### src/rtl/pipe_stage_reg_if.sv
// pipe_stage_reg_if: stage-boundary bundle, control and statistics signals
interface pipe_stage_reg_if #(
  parameter int WIDTH = 8,
  parameter int CNT_W = 16
);
  logic             stall;
  logic             flush;
  logic             valid_in;
  logic [WIDTH-1:0] d;
  logic [WIDTH-1:0] q;
  logic             valid_out;
  logic [CNT_W-1:0] stall_cnt;
  logic [CNT_W-1:0] flush_cnt;
  modport master (output stall, flush, valid_in, d, input q, valid_out, stall_cnt, flush_cnt);
  modport slave  (input stall, flush, valid_in, d, output q, valid_out, stall_cnt, flush_cnt);
endinterface

### src/rtl/pipe_stage_reg.sv
// pipe_stage_reg: load/stall/flush pipeline register; PIPE_REG_STATS_EN adds saturating stall/flush counters
module pipe_stage_reg #(
  parameter int               WIDTH      = 8,
  parameter logic [WIDTH-1:0] RST_VAL    = '0,
  parameter logic [WIDTH-1:0] BUBBLE_VAL = '0,
  parameter int               CNT_W      = 16
) (
  input logic              clk,
  input logic              rst,
  pipe_stage_reg_if.slave  io_stage
);
  logic [WIDTH-1:0] r_q;
  logic             r_valid;
  always_ff @(posedge clk)
    if (rst) begin
      r_q     <= RST_VAL;
      r_valid <= 1'b0;
    end else if (io_stage.flush) begin
      r_q     <= BUBBLE_VAL;
      r_valid <= 1'b0;
    end else if (!io_stage.stall) begin
      r_q     <= io_stage.d;
      r_valid <= io_stage.valid_in;
    end
  assign io_stage.q         = r_q;
  assign io_stage.valid_out = r_valid;
`ifdef PIPE_REG_STATS_EN
  logic [CNT_W-1:0] r_stall_cnt;
  logic [CNT_W-1:0] r_flush_cnt;
  always_ff @(posedge clk)
    if (rst) begin
      r_stall_cnt <= '0;
      r_flush_cnt <= '0;
    end else begin
      if (!io_stage.flush && io_stage.stall && !(&r_stall_cnt)) r_stall_cnt <= r_stall_cnt + CNT_W'(1);
      if (io_stage.flush && r_valid && !(&r_flush_cnt)) r_flush_cnt <= r_flush_cnt + CNT_W'(1);
    end
  assign io_stage.stall_cnt = r_stall_cnt;
  assign io_stage.flush_cnt = r_flush_cnt;
`else
  assign io_stage.stall_cnt = '0;
  assign io_stage.flush_cnt = '0;
`endif
endmodule
### src/flat_wrapper.sv
// flat-port wrapper written by rule: the top's interface ports become plain ports
module pipe_stage_reg_flat 
#(
  parameter int               WIDTH      = 8,
  parameter logic [WIDTH-1:0] RST_VAL    = '0,
  parameter logic [WIDTH-1:0] BUBBLE_VAL = '0,
  parameter int               CNT_W      = 16
)
  (clk, rst, io_stage_stall, io_stage_flush, io_stage_valid_in, io_stage_d, io_stage_q, io_stage_valid_out, io_stage_stall_cnt, io_stage_flush_cnt);
  pipe_stage_reg_if #(.WIDTH(WIDTH), .CNT_W(CNT_W)) io_stage_i ();
  input logic clk;
  input logic rst;
  input wire logic [$bits(io_stage_i.stall)-1:0] io_stage_stall;
  input wire logic [$bits(io_stage_i.flush)-1:0] io_stage_flush;
  input wire logic [$bits(io_stage_i.valid_in)-1:0] io_stage_valid_in;
  input wire logic [$bits(io_stage_i.d)-1:0] io_stage_d;
  output wire logic [$bits(io_stage_i.q)-1:0] io_stage_q;
  output wire logic [$bits(io_stage_i.valid_out)-1:0] io_stage_valid_out;
  output wire logic [$bits(io_stage_i.stall_cnt)-1:0] io_stage_stall_cnt;
  output wire logic [$bits(io_stage_i.flush_cnt)-1:0] io_stage_flush_cnt;
  assign io_stage_i.stall = io_stage_stall;
  assign io_stage_i.flush = io_stage_flush;
  assign io_stage_i.valid_in = io_stage_valid_in;
  assign io_stage_i.d = io_stage_d;
  assign io_stage_q = io_stage_i.q;
  assign io_stage_valid_out = io_stage_i.valid_out;
  assign io_stage_stall_cnt = io_stage_i.stall_cnt;
  assign io_stage_flush_cnt = io_stage_i.flush_cnt;
  pipe_stage_reg #(.WIDTH(WIDTH), .RST_VAL(RST_VAL), .BUBBLE_VAL(BUBBLE_VAL), .CNT_W(CNT_W)) u_core (.clk(clk), .rst(rst), .io_stage(io_stage_i));
endmodule
### config.mk
export PLATFORM = ihp-sg13g2
export DESIGN_NAME = pipe_stage_reg_flat
export DESIGN_NICKNAME = d
export VERILOG_FILES = /design/src/rtl/pipe_stage_reg_if.sv /design/src/rtl/pipe_stage_reg.sv /design/src/flat_wrapper.sv
export SDC_FILE = /design/constraint.sdc
export NUM_CORES = 1
export LEC_CHECK = 0
export BUFFER_PORTS_ARGS = -buffer_cell sg13g2_buf_4
export CAP_MARGIN = 10
export CORE_MARGIN = 20
export CORE_UTILIZATION = 25
export CTS_CLUSTER_SIZE = 5
export DETAILED_ROUTE_END_ITERATION = 16
export HOLD_SLACK_MARGIN = 0.12
export PLACE_DENSITY = 0.52
export REMOVE_ABC_BUFFERS = 1
export SLEW_MARGIN = 15
export SYNTH_ARGS = -nofsm -noshare
export SYNTH_HDL_FRONTEND = slang
export SYNTH_SLANG_ARGS = --single-unit
### constraint.sdc
create_clock -name clk -period 0.8 [get_ports clk]
set_clock_uncertainty 0.1 [all_clocks]
set_input_delay 0.12 -clock clk [delete_from_list [all_inputs] [get_ports clk]]
set_output_delay 0.12 -clock clk [all_outputs]
set_load 0.01 [all_outputs]
==> summary.md <==
| Metric | Value |
|---|---|
| CTS sink count | 9 |
| Initial antenna violation count | 0 |
| Peak Freq | around 1.3 GHz |
| CTS Buf Count | 3 |
| Grt total ovfl | 0 |
| YS warnings | 1 |
| WP data required | 740 ps |
| Worst-margin pin slew | 76.05 ps |
| Sequential share of power | about 64% |
| Proportion of layout cells with a drive suffix above 1 | a little over a third |
| Combinational cell fraction of total power | 17.8% |
| Synth Register Bits | 9 |
| Vias in the first global route | 522 |
| Largest net degree at the start of global routing | 9 |
| Die area | between 10000 and 15000 um^2 |
| CP delay by family, top | buffers and inverters |
| Fillers | 248 |
| Yosys cell types | 10 |
| Hold WC Path Type | input pin to flop |
| Post-Synthesis Cells | 73 |
| Critical path's slowest cell | dlygate4sd3_1 |
| GRT Metal3 Usage | 6.235% |
| Slew HR | a little over nine tenths |
| Top-count cell post-synth | buf_1 |
| Mapped cell area | around 1100 um^2 |
| Initial DRC count | 9 |
| Metal4 usage | 0% |
| GRT Resource Usage Total | 3.199% |
| Internal reg-to-reg setup slack | approximately 250 ps |
| Slowest stage delay, CP | between 300 and 400 ps |
| Residual DRC count | 0 |
| CTS max path bufs | 2 |
| Crit path cell chain | buf_4 -> dlygate4sd3_1 -> nand2b_2 -> a21oi_2 |
| Synth top area share | between 40% and 50% |
| Number of port buffers | 21 |
| Final WL | ~2.5 mm |
| # H-tree levels | 1 |
| DR pass1 iterations | 2 |
| DR vias/cell | approximately 3.5 |
| Largest cells by area after synthesis | dfrbpq_1 42%, buf_1 22%, a21oi_2 12% |
| Crit-path max FO | 3 |
| Area of the multi-input gates | 319.3 um^2 |
| Worst reg2reg endpoint | u_core.io_stage.valid_out |
| Metal3 routed WL | about 1.3 mm |
| GRT Max-Usage Layer | Metal2 |
| Count of pins over their slew limit | 0 |
| Chip height | 104.9 um |
| Max cap viols | 0 |
| Metal2 wire length | between 1 and 1.5 mm |
| Leading area contributor after synthesis | dfrbpq_1 |
| Post-CTS Setup Bufs | 0 |
| Initial Util | a little over a quarter |
| Core area | between 3000 and 4000 um^2 |
| Switch Pwr | about 0.00018 W |
| Antenna cells | 0 |
| Leakage power | 151.9 nW |
| Routed len/inst | around 21 um |
| CP bufs+invs | 2 |
| FF+latch area | 440.9 um^2 |
| Via Count | between 400 and 500 |
| Synth Flop Type | dfrbpq_1 |
| Root Driver | buf_2 |
| Crit Path Category | input pin to flop |
| Internal Power | between 0.0007 and 0.0008 W |
| Routed Metal4 length | 0 um |
| FF-to-FF path depth | 2 |
| # setup viols final | 0 |
| Peak VDD IR | approximately 9.4 mV |
| Worst-path clk slew | roughly 60 ps |
| Worst skew pair latency | 160 ps |
| Most common library cells after synthesis | 32 x buf_1, 9 x a21oi_2, 9 x dfrbpq_1, 9 x nand2_1, 6 x nand2b_2 |
| CTS tree | built |
| HP Start | io_stage_stall |
| Post-route antenna net violation count | 0 |
| Seq/Total Area, Yosys | between 40% and 50% |
| Chip Width | about 100 um |
| CP endpoint kind | flop |
| Period minus WS final | 798.5 ps |
| CP startpoint kind | input pin |
| Global placement routability congestion | about 0.5 |
| Final Hold Violating Endpoints | 0 |
| Switching share of power | a little under a fifth |
| Pwr Density | slightly above 600 nW/um^2 |
| CP arrival | between 700 and 800 ps |
| Core Util, Final | between 40% and 50% |
| Hpwl dp | about 2.1 mm |
| RR Startpoint | u_core.io_stage.valid_out |
| Hold path cells | 4 |
| # IOs | 54 |
| Mean post-synth cell area | roughly 14 um^2 |
| Worst Hold Path EP | u_core.io_stage.q[6] |
| Clock share of power | roughly 18% |
| Max-fanout violation count | 0 |
| Outcome | finished clean |
| Final net count | between 100 and 150 |
| Num tapcells | 0 |
| Cell Rows | 16 |
| Hold slack | 124.1 ps |
| Grt Metal2 use | 6.552% |
| Synth-to-Final Area Change | 53.01% |
| Final period util | 99.81% |
| First-pass GRT wire length | 3.528 mm |
## cells by family (layout without fill, tap and decap cells)
logic type      after synthesis  count (layout)  share of synthesized area (%)
compound gates                9               9                          12.39
buf+inv                      34              39                          26.51
simple gates                 19              19                          17.90
other cells                   2              41                          1.377
flops                         9               9                          41.82
## state kept, by name, summed over array words and instances (netlist names)
name / count
u_core.io_stage.q: 8
u_core.io_stage.valid_out: 1
## metrics by stage
step	total power [W]	TNS, ps	instances	area (um^2)	setup slack, ps
floorplan	0.0007015	0	78	1058	162.3
global placement	0.0007676	0	102	1401	105.2
detailed placement	0.0007685	0	102	1401	100.6
CTS	0.0009797	0	117	1613	12.27
global route	0.001023	-0.4998	117	1613	-0.4998
finish	0.0009767	0	117	1613	1.492
## placed cells by master (no fill, tap or decap), drive strengths merged
cell type / instances
a21oi: 9
buf: 27
dfrbpq: 9
dlygate4sd3: 11
inv: 1
nand2: 9
nand2b: 9
or2: 1
tiehi: 9
tielo: 32
## worst max-delay path by stage
stage	from	to	slack (ps)	cells after the start
after global routing	io_stage_stall	u_core.io_stage.q[7]	-0.5	4
final	io_stage_stall	u_core.io_stage.q[7]	1	4
after global placement	io_stage_flush	u_core.io_stage.q[0]	110	4
after CTS	io_stage_stall	u_core.io_stage.q[7]	10	4
after floorplan	io_stage_flush	u_core.io_stage.q[0]	160	2
after detailed placement	io_stage_flush	u_core.io_stage.q[2]	100	4
## layer usage
metal   vias to the layer above  part of all wire [%]
Metal3                        0                    52
Metal2                      160                    48
Metal4                        0                     0
Metal5                        -                     0
Metal1                      250                     -
## power by group through the flow
stage                     clock (W)  combinational [W]  sequential (W)
final                      0.000178           0.000174        0.000626
after global routing       0.000206           0.000191        0.000625
after CTS                  0.000187           0.000167        0.000625
after detailed placement          0           0.000133        0.000636
after global placement            0           0.000132        0.000636
after floorplan                   0          0.0000644        0.000637
## worst reg2reg max path, delay by kind of cell (launching register included)
kind | cells | stage delay [ps]
compound gates | 1 | 60
flops | 1 | 200
simple gates | 1 | 70
## layout make-up
type	instances	area share (%)
clock buffer	3	1.687
clock inverter	1	0.3375
timing repair buffer	35	32.40
sequential	9	27.33
tie	41	18.45
multi-input combinational	28	19.80
## timing repair
action,4_1_cts,5_1_grt
resized for setup,0,0
endpoints found under the hold margin,9,1
setup endpoints to repair,0,1
hold buffers,11,1
(Power assumes the default switching activity.)
